File: config.mk
export PLATFORM = ihp-sg13g2
export DESIGN_NAME = cpu_clk_en_ctrl
export DESIGN_NICKNAME = d
export VERILOG_FILES = /design/src/rtl/cpu_clk_en_ctrl.sv
export SDC_FILE = /design/constraint.sdc
export NUM_CORES = 1
export LEC_CHECK = 0
export BUFFER_PORTS_ARGS = -buffer_cell sg13g2_buf_2
export CORE_AREA = 20 20 155 158
export CTS_CLUSTER_DIAMETER = 50
export CTS_CLUSTER_SIZE = 5
export DETAILED_ROUTE_END_ITERATION = 12
export DIE_AREA = 0 0 175 178
export PLACE_DENSITY = 0.7
export SYNTH_ARGS = -nofsm -noshare
export SYNTH_HDL_FRONTEND = slang
export SYNTH_SLANG_ARGS = --single-unit
File: constraint.sdc
create_clock -name clk -period 2.56 [get_ports clk]
set_input_delay 0.512 -clock clk [delete_from_list [all_inputs] [get_ports clk]]
set_output_delay 0.512 -clock clk [all_outputs]
set_load 0.05 [all_outputs]
File: src/rtl/cpu_clk_en_ctrl.sv
// CPU clock-enable generator: single-step button, two divided rates, full speed, halt.
// Define CPU_CLK_BURST_EN to make each button press issue burstLen+1 enables.
module cpu_clk_en_ctrl #(
  parameter int unsigned DIV_W      = 24,
  parameter int unsigned DEB_CYCLES = 65535,
  parameter int unsigned CNT_W      = 16
) (
  input  logic             clk,
  input  logic             rst,
  input  logic             btnN,
  input  logic [1:0]       modeSel,
  input  logic [DIV_W-1:0] divSlow,
  input  logic [DIV_W-1:0] divFast,
  input  logic [3:0]       burstLen,
  input  logic             halt,
  output logic             cpuClkEn,
  output logic             running,
  output logic [CNT_W-1:0] enCount,
  output logic             btnDb
);

  localparam int unsigned DEB_W = (DEB_CYCLES > 1) ? $clog2(DEB_CYCLES) : 1;

  typedef enum logic [1:0] {
    STEP_IDLE = 2'd0,
    BURST     = 2'd1,
    RUN_DIV   = 2'd2,
    RUN_FULL  = 2'd3
  } state_t;

  state_t           r_state;
  state_t           w_state_nxt;
  logic             r_sync1;
  logic             r_sync2;
  logic [DEB_W-1:0] r_deb_cnt;
  logic             r_btn_db;
  logic             r_press;
  logic [1:0]       r_mode_prev;
  logic [DIV_W-1:0] r_div_cnt;
  logic [DIV_W-1:0] w_div_cnt_nxt;
  logic [3:0]       r_burst_cnt;
  logic [3:0]       w_burst_cnt_nxt;
  logic [3:0]       w_burst_load;
  logic [DIV_W-1:0] w_div_sel;
  logic             w_mode_chg;
  logic             w_en;
  logic             r_cpu_clk_en;
  logic             r_running;
  logic [CNT_W-1:0] r_en_cnt;

`ifdef CPU_CLK_BURST_EN
  assign w_burst_load = burstLen;
`else
  logic w_unused_burst_len;
  assign w_unused_burst_len = ^burstLen;
  assign w_burst_load       = 4'd0;
`endif

  assign w_mode_chg = (modeSel != r_mode_prev);
  assign w_div_sel  = modeSel[1] ? divFast : divSlow;

  // Synchroniser and debouncer; r_press marks the cycle btnDb first reads 0
  always_ff @(posedge clk or posedge rst) begin
    if (rst) begin
      r_sync1   <= 1'b1;
      r_sync2   <= 1'b1;
      r_deb_cnt <= '0;
      r_btn_db  <= 1'b1;
      r_press   <= 1'b0;
    end else begin
      r_sync1 <= btnN;
      r_sync2 <= r_sync1;
      r_press <= 1'b0;
      if (r_sync2 == r_btn_db) begin
        r_deb_cnt <= '0;
      end else if (r_deb_cnt == DEB_W'(DEB_CYCLES - 1)) begin
        r_deb_cnt <= '0;
        r_btn_db  <= r_sync2;
        r_press   <= ~r_sync2;
      end else begin
        r_deb_cnt <= r_deb_cnt + DEB_W'(1);
      end
    end
  end

  // State and counter registers
  always_ff @(posedge clk or posedge rst) begin
    if (rst) begin
      r_state     <= STEP_IDLE;
      r_mode_prev <= 2'b00;
      r_div_cnt   <= '0;
      r_burst_cnt <= '0;
    end else begin
      r_state     <= w_state_nxt;
      r_mode_prev <= modeSel;
      r_div_cnt   <= w_div_cnt_nxt;
      r_burst_cnt <= w_burst_cnt_nxt;
    end
  end

  // Next state and enable decision; a mode change wins over halt and kills the enable
  always_comb begin
    w_state_nxt     = r_state;
    w_div_cnt_nxt   = r_div_cnt;
    w_burst_cnt_nxt = r_burst_cnt;
    w_en            = 1'b0;
    if (w_mode_chg) begin
      w_div_cnt_nxt   = '0;
      w_burst_cnt_nxt = '0;
      case (modeSel)
        2'b00:   w_state_nxt = STEP_IDLE;
        2'b11:   w_state_nxt = RUN_FULL;
        default: w_state_nxt = RUN_DIV;
      endcase
    end else if (!halt) begin
      case (r_state)
        STEP_IDLE: begin
          if (r_press) begin
            w_burst_cnt_nxt = w_burst_load;
            w_state_nxt     = BURST;
          end
        end
        BURST: begin
          w_en = 1'b1;
          if (r_burst_cnt == 4'd0) begin
            w_state_nxt = STEP_IDLE;
          end else begin
            w_burst_cnt_nxt = r_burst_cnt - 4'd1;
          end
        end
        RUN_DIV: begin
          if (r_div_cnt >= w_div_sel) begin
            w_en          = 1'b1;
            w_div_cnt_nxt = '0;
          end else begin
            w_div_cnt_nxt = r_div_cnt + DIV_W'(1);
          end
        end
        RUN_FULL: w_en = 1'b1;
        default:  w_state_nxt = STEP_IDLE;
      endcase
    end
  end

  // Registered outputs
  always_ff @(posedge clk or posedge rst) begin
    if (rst) begin
      r_cpu_clk_en <= 1'b0;
      r_running    <= 1'b0;
      r_en_cnt     <= '0;
    end else begin
      r_cpu_clk_en <= w_en;
      r_running    <= (modeSel != 2'b00) && !halt;
      r_en_cnt     <= r_en_cnt + CNT_W'(w_en);
    end
  end

  assign cpuClkEn = r_cpu_clk_en;
  assign running  = r_running;
  assign enCount  = r_en_cnt;
  assign btnDb    = r_btn_db;

endmodule

# Word level (Yosys, flattened, before mapping)

Index checks and enable logic that the tools add are counted.

Memories: 0
RAM bits: 0
Word-level logic and storage cells: 67
Bits in read-only memories: 0
Bits in latches: 0
Output and inout bits: 19
Input bits: 58
Register bits after elaboration: 70

Eq/ne operators: 11
Magnitude comparators: 1
$add $sub $neg: 4
Reductions and logical operators: 13
Multiply operators: 0
Muxes and demuxes: 24
Shift-type cells: 0
Bitwise gates (word level): 2
Div/mod/pow operators: 0

Operators by type and width:

| cell                                                  | number |
|---|---|
| 2-to-1 mux 24 bit                                     | 5 |
| 2-to-1 mux 16 bit                                     | 2 |
| adder 24 x 1 -> 24 bit, second input constant         | 1 |
| greater-or-equal comparator 24 bit                    | 1 |
| adder 16 x 1 -> 16 bit                                | 1 |
| adder 16 x 1 -> 16 bit, second input constant         | 1 |
| == test 16 bit, second input constant                 | 1 |
| 2-to-1 mux 4 bit                                      | 4 |
| inequality test 3 bit, second input constant          | 3 |
| 2-to-1 mux 2 bit                                      | 4 |
| case mux 2 bit (2 select lines)                       | 2 |
| case mux 4 bit (2 select lines)                       | 1 |
| AND reduction 4 bit                                   | 2 |
| == test 2 bit, second input constant                  | 3 |
| 2-to-1 mux 1 bit                                      | 5 |
| logical NOT 2 bit                                     | 2 |
| logical NOT 4 bit                                     | 1 |
| AND reduction 2 bit                                   | 2 |
| nonzero test 2 bit                                    | 2 |
| subtractor 4 x 1 -> 4 bit, second input constant      | 1 |
| nonzero test 3 bit                                    | 1 |
| == test 2 x 1 -> 1 bit, second input constant         | 1 |
| inequality test 2 x 1 -> 1 bit, second input constant | 1 |
| inequality test 2 bit                                 | 1 |
| other kinds (6)                                       | 7 |

# Logic depth before layout (Yosys ltp)

Gate-level depths: netlist of the first run.

Word-level depth: 7
Gate-level depth with buffers: 12

# Worst setup path after synthesis of the first run

No wires, ideal clock.

Path kind: input-to-reg
Start: in modeSel[1]
End: reg r_en_cnt[13] (netlist: enCount[13])
Arrival: 1.716 ns
Cell stages on the path: 11
Library setup time: 0.129 ns
Slack: 0.714 ns
Data required time: 2.431 ns
Cells stage by stage: buf_8 mux2_1 xnor2_1 nand4_1 a221oi_1 nor4_2 a21oi_1 nor2_2 buf_4 nor3_1 xnor2_1

Word-level cells in the longest chain between the ends: 7
Elaborated cells on any way between the ends: 8
Classes of those cells: add/sub: 1; order compare: 1; eq/ne: 1; mux: 5

RTL lines:

| what                               | line | text |
|---|---|---|
| start, declared                    | 11   | `input logic [1:0] modeSel,` |
| 2-to-1 mux 24 bit                  | 60   | `assign w_div_sel = modeSel[1] ? divFast : divSlow;` |
| greater-or-equal comparator 24 bit | 132  | `if (r_div_cnt >= w_div_sel) begin` |
| 2-to-1 mux 1 bit                   | 132  |  |
| case mux 1 bit (2 select lines)    | 116  | `case (r_state)` |
| 2-to-1 mux 1 bit                   | 115  | `end else if (!halt) begin` |
| 2-to-1 mux 1 bit (*)               | 107  | `if (w_mode_chg) begin` |
| adder 16 x 1 -> 16 bit (*)         | 154  | `r_en_cnt <= r_en_cnt + CNT_W'(w_en);` |
| end signal, assigned               | 154  |  |
| end, declared                      | 49   | `logic [CNT_W-1:0] r_en_cnt;` |

Mark *: on every way between the ends. The rest lies on a longest branch, timed or not.
A chain may end at the register's enable or synchronous reset.

# Final worst setup path of the first run

Start: in modeSel[1]
End: reg r_en_cnt[4] (netlist: enCount[4])

Same word-level chain as after synthesis.

==> results.tsv, run 1 <==
stage	metric	value	unit
status	outcome	complete, but fails checks	
status	violations	fanout limit	
sta	drv_fanout	1	
power_and_ir_drop	ir_drop	6660	uV
synthesis	synth_cell_types	32	
sta	skew	3.78	ps
synthesis	syn-cell-area	0.00767	mm^2
drt	wl_metal3	5.48	mm
drt	drcViolationCount	0	
die	io_pins	77	
drt	top_layer_used	Metal4	
finish	syn2layout_area_growth	14.2	%
worst_setup_path	worstPathMaxFanout	8	
drt	wl_metal4	171	um
sta	drv_slew	0	
power_and_ir_drop	power.density	290	mW/mm^2
synthesis	synth.area.top_cells	dfrbpq_1, xnor2_1, mux2_1	
place	gp_congestion	0.491	
sta	slew_headroom	86.1	%
cts	clk_pin_slew_worst_paths	30	ps
die	rows	35	
drt	vias	3500	
cts	clk_path_buf_depth	2	
finish	finish.net_count	636	
synthesis	ys_ff_latch	70	
cts	hold_buffers	0	
finish	num_antenna_cells	0	
cts	cts_sinks	70	
drt	antenna_left	0	
die	die_w	175	um
synthesis	syn_nets	538	
place	port_buffers	72	
place	placed_cell_area	0.00831	mm^2
grt	grt_antenna_before_repair	0	
die	tap_cells	0	
grt	grtUsageTotal	6.16	%
synthesis	synth_top_area_share	44.7	%
finish	fin_util	49.3	%
worst_setup_path	endpoint_kind	flop	
grt	grt_pass1_wl	22.2	mm
finish	design_area	0.00876	mm^2
sta	setup_viol	0	
drt	drt-pass1-iter-count	4	
sta	fin_tns_setup	0	ps
sta	rsz0062_at_grt	false	
synthesis	synth-seq-area-share	44.7	%
worst_setup_path	required	2770	ps
sta	tightest_slew	349	ps
die	die-height	178	um
cts	cts_tree	built	
sta	period_minus_slack	2120	ps
grt	grt_pass1_vias	3614	
worst_setup_path	worstPathArrival	2330	ps
job	cap_violations	0	
place	dp_hpwl	10.9	mm
sta	fmax	472	MHz
power_and_ir_drop	static-leakage-power	606	nW
finish	drive_gt1_share	17.6	%
hold_path	hp-class	flop to flop	
drt	post_drt_wl_per_cell	23.1	um
drt	metal2_length	7.91	mm
die	coreArea	0.0178	mm^2
synthesis	synth_top_area_cell	dfrbpq_1	
cts	insertion_delay	330	ps
cts	numCtsBuffers	17	
drt	drt_iter0_drc	131	
synthesis	syn_area_per_cell	16.0	um^2
die	dieArea	0.0312	mm^2
synthesis	synth_cells	480	
sta	hold_viol	0	
die	initial_core_util	43.1	%
drt	viasPerCell	5.97	
finish	n_fill_cell	1033	
synthesis	ys_warn_count	1	
worst_setup_path	critPathKind	primary input to flop	
grt	grt_max_degree	17	
drt	routed_wl	13.6	mm
cts	cts_setup_buffers	0	
sta	final.period_utilization	82.7	%
grt	grt-ovfl-total	0	
cts	cts_max_level	4	
worst_setup_path	cp-start-kind	primary input	
cts	post_cts_resized	0	
cts	cts-root-buf	buf_4	
-- cells in the final DEF, fill, tap and decap left out, types with 7 or more instances in the layout --
cell type	count
nand4_1	17
buf_2	76
o21ai_1	29
mux2_1	24
nor3_1	23
a21oi_1	21
inv_1	45
and2_1	11
dfrbpq_1	70
buf_8	16
nor2b_1	7
nand3_1	20
xnor2_1	40
nor2_1	57
buf_1	20
xor2_1	24
nand2_1	34
-- Yosys cell counts --
library cell	number
nor2b_1	7
buf_1	11
a22oi_1	6
nor4_2	3
o21ai_1	29
a21oi_1	21
a21o_1	5
buf_8	3
and4_1	3
or3_1	1
a221oi_1	5
nor2_2	2
nand3_1	20
nand4_1	17
nor2_1	57
nor4_1	5
nor3_2	2
or4_1	2
xnor2_1	40
or2_1	6
nor3_1	23
buf_2	1
nand2b_1	5
mux2_1	24
xor2_1	24
nand3b_1	3
nand2_1	34
and2_1	11
dfrbpq_1	70
inv_1	35
nor2b_2	1
buf_4	4
-- kinds of logic (layout without fill, tap and decap cells) --
family	after synthesis	count (layout)	share of synthesized area, %
xor+xnor	64	64	12.1
mux	24	24	5.68
buf+inv	54	160	5.33
simple gates	202	202	23.6
flops	70	70	44.7
compound gates	66	66	8.54
-- metrics by stage --
stage	setup slack, ps	hold WS (ps)	std cells	power [mW]
2_1_floorplan	619	184	480	1.70
3_3_place_gp	171	187	559	1.76
3_5_place_dp	136	186	559	1.77
4_1_cts	484	196	586	2.56
5_1_grt	287	197	586	2.62
6_report	443	193	586	2.54
-- state kept, by name (all words and copies together) (netlist names) --
| name | cells |
|---|---|
| r_mode_prev | 2 |
| cpuClkEn | 1 |
| r_deb_cnt | 16 |
| r_div_cnt | 24 |
| r_sync1 | 1 |
| running | 1 |
| btnDb | 1 |
| r_state | 2 |
| enCount | 16 |
| r_press | 1 |
| r_burst_cnt | 4 |
| r_sync2 | 1 |
-- report_power, final --
| part | total [mW] | internal [mW] | switching (mW) |
|---|---|---|---|
| clock network | 0.786 | 0.482 | 0.304 |
| registers | 1.53 | 1.51 | 0.0256 |
| logic | 0.223 | 0.0918 | 0.131 |
| total | 2.54 | 2.08 | 0.461 |
-- routing by layer --
| layer | vias to the layer above | GRT usage, % |
|---|---|---|
| Metal4 | 0 | 0 |
| Metal3 | 47 | 8.84 |
| Metal5 | - | 0 |
| Metal2 | 1564 | 16.8 |
| Metal1 | 1889 | - |
-- layout make-up --
class | instances | area (um^2) | share of cell area [%]
clock buffer | 17 | 392 | 4.47
clock inverter | 10 | 54.4 | 0.622
inverter | 35 | 191 | 2.18
multi-input combinational | 356 | 3830 | 43.7
sequential | 70 | 3430 | 39.2
timing repair buffer | 98 | 864 | 9.86
-- worst paths after layout --
check / startpoint / end / slack [ps] / cells past startpoint
worst max-delay path: modeSel[1] / enCount[4] / 440 / 14
worst min-delay path: r_sync1 / r_sync2 / 190 / 0
worst max register to register: r_state[1] / r_div_cnt[22] / 690 / 8
worst min register to register: r_sync1 / r_sync2 / 190 / 0
max in group asynchronous: rst / r_div_cnt[18] / 1570 / 4
min in group asynchronous: rst / r_deb_cnt[1] / 480 / 2
-- worst max-delay path, stage by stage --
cell	delay [ps]
buf_2	110
buf_1	200
buf_2	190
mux2_1	200
o21ai_1	60
nand3_1	100
a21oi_1	120
o21ai_1	120
a21oi_1	170
nor2_2	120
buf_4	120
buf_1	80
nor3_1	110
xor2_1	120
No activity file was read; power rests on OpenSTA's default activity.
==> run 2, diff against run 1 <==
- ABC_AREA: unset -> 1
- CORE_AREA: 20 20 155 158 -> 20 20 151 154
- DIE_AREA: 0 0 175 178 -> 0 0 171 174
- PLACE_DENSITY: 0.7 -> 0.71
- clock period: 2.56 -> 2 ns (I/O delays scaled with it)
==> results.tsv, run 2 <==
stage	metric	value	unit	change
finish	drive_gt1_share	19.7	%	was 17.6%
place	gp_congestion	0.513		was 0.491
finish	final_common_cell	buf_1		was buf_2
synthesis	synth-simple-area-share	32.0	%	was 23.6%
worst_setup_path	rrSetupSlack	-120	ps	was 690 ps
die	die-height	174	um	was 178 um
cts	clk_path_buf_depth	2		unchanged
synthesis	synth.area.top_cells	dfrbpq_1, nand2_1, nor2_1		was dfrbpq_1, xnor2_1, mux2_1
sta	hold_viol	0		unchanged
place	placed_cell_area	0.00847	mm^2	was 0.00831 mm^2
drt	metal2_length	7.74	mm	was 7.91 mm
sta	period_minus_slack	2240	ps	
sta	skew	5.01	ps	was 3.78 ps
finish	num_antenna_cells	0		unchanged
synthesis	syn_nets	558		was 538
die	die_w	171	um	was 175 um
sta	tightest_slew	236	ps	was 349 ps
grt	grt_pass1_vias	3886		was 3614
synthesis	synth_compound_area_share	7.14	%	was 8.54%
synthesis	synth_cell_types	29		was 32
place	dp_cells	669		was 559
power_and_ir_drop	power.density	368	mW/mm^2	was 290 mW/mm^2
die	coreArea	0.0168	mm^2	was 0.0178 mm^2
worst_setup_path	required	2220	ps	was 2770 ps
place	place_ws	-740	ps	was 136 ps
synthesis	ys.flop_type	dfrbpq_1		unchanged
worst_setup_path	critPathKind	primary input to flop		unchanged
finish	finish.net_count	759		was 636
sta	drv_fanout	1		unchanged
worst_setup_path	ff2ff_path_depth	21		was 8
drt	drt-pass1-iter-count	4		unchanged
hold_path	holdPathEnd	r_sync1		was r_sync2
power_and_ir_drop	p_total	3.40	mW	was 2.54 mW
finish	syn2layout_area_growth	29.1	%	was 14.2%
worst_setup_path	worstPathMaxFanout	7		was 8
drt	antenna_left	0		unchanged
sta	rsz0062_at_grt	true		was false
hold_path	hold_depth	2		was 0
finish	design_area	0.00925	mm^2	was 0.00876 mm^2
finish	n_fill_cell	1000		was 1033
drt	post_drt_wl_per_cell	20.0	um	was 23.1 um
finish	final_cells	709		was 586
place	port_buffers	72		unchanged
grt	grtUsageTotal	6.52	%	was 6.16%
drt	drt_iter0_drc	137		was 131
synthesis	yosysMostFrequentCell	nand2_1		was dfrbpq_1
drt	wl_metal3	6.15	mm	was 5.48 mm
synthesis	yosys-top-cells-count	nand2_1, nor2_1, dfrbpq_1, inv_1, nor3_1		was dfrbpq_1, nor2_1, xnor2_1
cts	clk_pin_slew_worst_paths	30	ps	about the same
sta	fmax	447	MHz	
sta	drv_slew	0		unchanged
job	cap_violations	0		unchanged
sta	slew_headroom	90.6	%	was 86.1%
synthesis	synth_top_area_cell	dfrbpq_1		unchanged
die	initial_core_util	42.7	%	was 43.1%
status	violations	fanout limit, setup timing		was fanout limit
drt	wl_metal4	305	um	was 171 um
synthesis	synth-seq-area-share	47.8	%	was 44.7%
worst_setup_path	cp-start-kind	primary input		unchanged
grt	grt_pass1_wl	22.9	mm	was 22.2 mm
synthesis	synth_comb_area_leader	simple AND/OR/NAND/NOR gates		unchanged
hold_path	min_from	btnN		was r_sync1
sta	final.period_utilization	112	%	
die	rows	34		was 35
synthesis	ys_ff_latch	70		unchanged
synthesis	syn-cell-area	0.00717	mm^2	was 0.00767 mm^2
drt	vias	3800		was 3500
drt	viasPerCell	5.36		was 5.97
cts	cts-root-buf	buf_4		unchanged
hold_path	hp-class	primary input to flop		was flop to flop
drt	routed_wl	14.2	mm	was 13.6 mm
sta	holdWs	169	ps	was 193 ps
cts	cts_sinks	70		unchanged
sta	setup_slack	-236	ps	was 443 ps
finish	largest-register	r_div_cnt		unchanged
status	outcome	complete, but fails checks		unchanged
grt	grt_antenna_before_repair	0		unchanged
sta	setup_viol	8		was 0
synthesis	synth.area.mux_share	1.27	%	was 5.68%
power_and_ir_drop	ir_drop	9610	uV	was 6660 uV
finish	largest_reg_flops	24		unchanged
place	dp_hpwl	11.3	mm	was 10.9 mm
cts	cts_tree	built		unchanged
worst_setup_path	endpoint_kind	flop		unchanged
power_and_ir_drop	static-leakage-power	512	nW	was 606 nW
die	io_pins	77		unchanged
grt	grt_max_degree	17		unchanged
cts	cts_max_level	4		unchanged
cts	numCtsBuffers	17		unchanged
worst_setup_path	regToRegEndpoint	enCount[15]		was r_div_cnt[22]
synthesis	ys_warn_count	1		unchanged
die	tap_cells	0		unchanged
synthesis	synthXorXnorAreaFrac	3.64	%	was 12.1%
synthesis	synth_top_area_share	47.8	%	was 44.7%
synthesis	syn_area_per_cell	14.3	um^2	was 16.0 um^2
synthesis	synth_cells	500		was 480
grt	grt-ovfl-total	0		unchanged
finish	final_cell_mix	buf_1, inv_1, buf_2		was buf_2, dfrbpq_1, nor2_1
drt	drcViolationCount	0		unchanged
cts	insertion_delay	330	ps	about the same
cts	hold_buffers	0		unchanged
worst_setup_path	regToRegStartpoint	r_div_cnt[15]		was r_state[1]
die	dieArea	0.0298	mm^2	was 0.0312 mm^2
worst_setup_path	worstPathArrival	2450	ps	was 2330 ps
[run 2: cell count changes after synthesis, moves of 14 or more]
cell | before | now
nor3_1 | 23 | 41
mux2_1 | 24 | 5
nor2_1 | 57 | 77
inv_1 | 35 | 70
xor2_1 | 24 | 9
nand2_1 | 34 | 80
nand2b_1 | 5 | 19
xnor2_1 | 40 | 9
[run 2: worst max-delay path, cell delays in order]
cell,delay [ps]
buf_16,70
inv_16,30
o21ai_1,160
nor2_2,80
nor3_2,120
nand2_2,70
nor2_2,70
nand4_1,150
nor2_1,110
nand2_2,60
nand2_2,40
nand2_2,60
nand2_2,30
nand4_1,120
nor3_2,100
nand4_1,170
nor3_2,120
nand4_1,110
buf_2,120
nor3_2,120
nand3_1,90
nand2_1,50
[run 2: worst max path at each step]
stage | from | endpoint | slack, ps
2_1_floorplan | modeSel[1] | enCount[15] | -610
6_report | modeSel[1] | enCount[15] | -240
4_1_cts | modeSel[1] | enCount[15] | -270
3_3_place_gp | modeSel[1] | enCount[15] | -580
5_1_grt | modeSel[1] | enCount[15] | -520
3_5_place_dp | modeSel[1] | enCount[15] | -740
[run 2: kinds of logic after synthesis]
group / after synthesis
AO/OA/AOI/OAI: 53
multiplexers: 5
buffers and inverters: 79
XOR/XNOR: 18
AND/OR/NAND/NOR: 275
flip-flops: 70
[run 2: through the flow]
| step | TNS (ps) | utilization (%) |
|---|---|---|
| floorplan | -3590 | - |
| global placement | -7470 | 50.5 |
| detailed placement | -9520 | 50.5 |
| CTS | -1270 | 54.1 |
| global route | -3200 | 55.1 |
| finish | -1230 | 55.1 |
[run 2: routing by layer]
layer   part of all wire [%]  vias up  GRT usage (%)
Metal1                     -     2069              -
Metal2                    55     1668           16.0
Metal3                    43       63           10.6
Metal4                   2.1        0              0
Metal5                     0        -              0
[run 2: final cells by class]
cell class,instances,area [um^2],share of cell area (%)
clock buffer,17,392,4.24
clock inverter,10,54.4,0.588
inverter,71,417,4.51
multi-input combinational,351,3240,35.1
sequential,70,3430,37.1
timing repair buffer,190,1710,18.5
[run 2: report_power, final]
group | internal (mW) | switching (mW) | total [mW]
clock | 0.617 | 0.397 | 1.01
sequential | 1.97 | 0.0338 | 2.00
combinational | 0.161 | 0.226 | 0.388
total | 2.75 | 0.657 | 3.40
[run 2: timing repair]
action | 4_1_cts | 5_1_grt
setup endpoints to repair | 11 | 17
setup buffers | 6 | 7
cloned | 0 | 0
pin swaps | 12 | 10
resized for setup | 14 | 25
==> run 3, diff against run 2 <==
- CELL_PAD_IN_SITES_DETAIL_PLACEMENT: unset -> 0
- CELL_PAD_IN_SITES_GLOBAL_PLACEMENT: unset -> 2
- CORE_AREA: 20 20 151 154 -> 20 20 163 166
- DIE_AREA: 0 0 171 174 -> 0 0 183 186
- PLACE_DENSITY: 0.71 -> 0.88
- SETUP_SLACK_MARGIN: unset -> 0.5
==> results.tsv, run 3 (synthesis gave the netlist of run 2 again) <==
stage	metric	value	unit	change
place	dp_cells	671		was 669
drt	viasPerCell	5.04		was 5.36
worst_setup_path	cp_slowest_stage_delay	200	ps	was 170 ps
power_and_ir_drop	static-leakage-power	667	nW	was 512 nW
cts	clk_path_buf_depth	2		unchanged
sta	setup_slack	-365	ps	was -236 ps
power_and_ir_drop	switching_share	18.5	%	was 19.3%
power_and_ir_drop	power.density	403	mW/mm^2	was 368 mW/mm^2
grt	grt_pass1_vias	4087		was 3886
die	dieArea	0.0340	mm^2	was 0.0298 mm^2
finish	largest-register	r_div_cnt		unchanged
finish	final_cell_mix	buf_1, buf_2, inv_1		was buf_1, inv_1, buf_2
die	io_pins	77		unchanged
worst_setup_path	cp-start-kind	primary input		unchanged
grt	grt-ovfl-total	0		unchanged
cts	cts_max_level	4		unchanged
drt	vias	3823		was 3800
power_and_ir_drop	power_frac_comb	10.6	%	was 11.4%
worst_setup_path	worstPathMaxFanout	7		unchanged
status	violations	fanout limit, setup timing		unchanged
sta	skew	3.80	ps	was 5.01 ps
place	port_buffers	72		unchanged
cts	cts_tree	built		unchanged
sta	period_minus_slack	2360	ps	was 2240 ps
sta	final.period_utilization	118	%	was 112%
power_and_ir_drop	p_total	4.13	mW	was 3.40 mW
worst_setup_path	worstPathArrival	2540	ps	was 2450 ps
drt	wl_metal4	247	um	was 305 um
finish	num_antenna_cells	0		unchanged
cts	clk_pin_slew_worst_paths	30	ps	about the same
drt	top_layer_used	Metal4		unchanged
finish	finish.net_count	809		was 759
grt	grt_pass1_wl	24.2	mm	was 22.9 mm
sta	hold_viol	0		unchanged
cts	numCtsBuffers	17		unchanged
drt	wl_metal3	6.33	mm	was 6.15 mm
grt	grt_antenna_before_repair	0		unchanged
worst_setup_path	critPathKind	primary input to flop		unchanged
power_and_ir_drop	p_sw	764	uW	was 657 uW
worst_setup_path	cpMaxStageDelayCell	nand4_1		unchanged
finish	drive_gt1_share	26.1	%	was 19.7%
place	gp_congestion	0.537		was 0.513
worst_setup_path	required	2170	ps	was 2220 ps
grt	grtUsageTotal	6.12	%	was 6.52%
worst_setup_path	cp_cell_sequence	buf_16, inv_16, buf_8, buf_8, a21oi_2, and2_2, nor3_2, nand2_2, nor2_2, nand4_1, nor2_1, nand2_1, nand2_2, nand2_2, nand2_2, nand4_1, buf_2, nor3_2, nand4_1, nor3_2, nand4_1, nor3_2, nand3_1, nand2_1		was buf_16, inv_16, o21ai_1, nor2_2, nor3_2, nand2_2, nor2_2, nand4_1, nor2_1, nand2_2, nand2_2, nand2_2, nand2_2, nand4_1, nor3_2, nand4_1, nor3_2, nand4_1, buf_2, nor3_2, nand3_1, nand2_1
worst_setup_path	path_buf_inv	5		was 3
power_and_ir_drop	ir_drop	6480	uV	was 9610 uV
die	die_w	183	um	was 171 um
drt	post_drt_wl_per_cell	19.7	um	was 20.0 um
sta	slew_headroom	90.5	%	was 90.6%
sta	rsz0062_at_grt	true		unchanged
drt	antenna_left	0		unchanged
hold_path	hp-class	flop to flop		was primary input to flop
die	die-height	186	um	was 174 um
job	cap_violations	0		unchanged
place	dp_hpwl	11.5	mm	was 11.3 mm
die	tap_cells	0		unchanged
drt	drcViolationCount	0		unchanged
drt	drt-pass1-iter-count	4		unchanged
finish	syn2layout_area_growth	43.2	%	was 29.1%
drt	metal2_length	8.39	mm	was 7.74 mm
sta	tightest_slew	238	ps	was 236 ps
sta	fmax	423	MHz	was 447 MHz
finish	n_fill_cell	1165		was 1000
drt	routed_wl	15.0	mm	was 14.2 mm
die	rows	37		was 34
cts	cts_sinks	70		unchanged
cts	cts-root-buf	buf_8		was buf_4
die	coreArea	0.0199	mm^2	was 0.0168 mm^2
status	outcome	complete, but fails checks		unchanged
grt	grt_max_degree	17		unchanged
drt	drt_iter0_drc	130		was 137
sta	drv_slew	0		unchanged
sta	fin_tns_setup	-3080	ps	was -1230 ps
sta	holdWs	193	ps	was 169 ps
place	placed_cell_area	0.00853	mm^2	was 0.00847 mm^2
sta	drv_fanout	1		unchanged
die	initial_core_util	36.0	%	was 42.7%
sta	setup_viol	12		was 8
worst_setup_path	endpoint_kind	flop		unchanged
power_and_ir_drop	clkPwrFrac	40.9	%	was 29.8%
finish	final_cells	759		was 709
finish	design_area	0.0103	mm^2	was 0.00925 mm^2
cts	hold_buffers	0		unchanged
worst_setup_path	crit_family	simple AND/OR/NAND/NOR gates		unchanged
finish	final_common_cell	buf_1		unchanged
power_and_ir_drop	internal_power	3.37	mW	was 2.75 mW
finish	largest_reg_flops	24		unchanged
power_and_ir_drop	seqPwrFrac	48.5	%	was 58.8%
cts	insertion_delay	290	ps	was 330 ps
-- run 3: cell count changes in the layout (fill, tap and decap cells not counted), sizes merged --
cell	delta
buf	+50
-- run 3: area by class of cell --
cell class | instances | area [um^2] | share of cell area [%]
multi-input cells | 351 | 3460 | 33.7
flip-flops and latches | 70 | 3430 | 33.4
inverters | 71 | 425 | 4.14
repair buffers | 240 | 2140 | 20.9
clock inverters | 10 | 54.4 | 0.530
clock buffers | 17 | 749 | 7.30
-- run 3: routing by layer --
layer   global-route usage (%)  up-vias
Metal4                   0.148        0
Metal3                    9.32       39
Metal2                    15.9     1611
Metal5                       0        -
Metal1                       -     2173
-- run 3: worst paths after layout --
check | start | to | cells after the start | slack [ps]
max in group asynchronous | rst | r_div_cnt[16] | 4 | 1120
hold reg to reg | r_sync1 | r_sync2 | 0 | 190
setup / recovery | modeSel[1] | enCount[15] | 24 | -360
setup reg to reg | r_div_cnt[15] | enCount[15] | 21 | -180
hold / removal | r_sync1 | r_sync2 | 0 | 190
min in group asynchronous | rst | r_sync1 | 2 | 340
-- run 3: through the flow --
step | util (%) | setup slack (ps)
final | 51.5 | -365
after global routing | 51.5 | -590
after CTS | 49.8 | -377
after detailed placement | 42.8 | -795
after global placement | 42.8 | -671
after floorplan | - | -610
-- run 3: what timing repair did --
action                                  CTS  global route
setup buffers                            40            21
gates resized for setup                  47            36
pin swaps                                28            23
endpoints found under the setup margin   46            45
-- run 3: power by group through the flow --
stage | Combinational [mW] | Clock, mW | Sequential [mW]
after detailed placement | 0.374 | 0 | 2.02
after floorplan | 0.182 | 0 | 2.08
after global placement | 0.367 | 0 | 2.02
final | 0.436 | 1.69 | 2.01
after global routing | 0.476 | 1.78 | 2.01
after CTS | 0.415 | 1.71 | 2.01
-- run 3: worst register-to-register path, stage by stage (launching register included) --
cell and delay, ps:
dfrbpq_1 190, nand2b_1 90, nand2_1 50, a21oi_1 70, nand2b_1 70, nand2b_2 120, nor3_2 70, nand2_1 60
nand2_1 50, nand2_1 60, nand2_2 50, nand2_2 60, nand2_2 30, nand4_1 80, buf_2 110, nor3_2 80
nand4_1 180, nor3_2 110, nand4_1 200, nor3_2 160, nand3_1 100, nand2_1 50
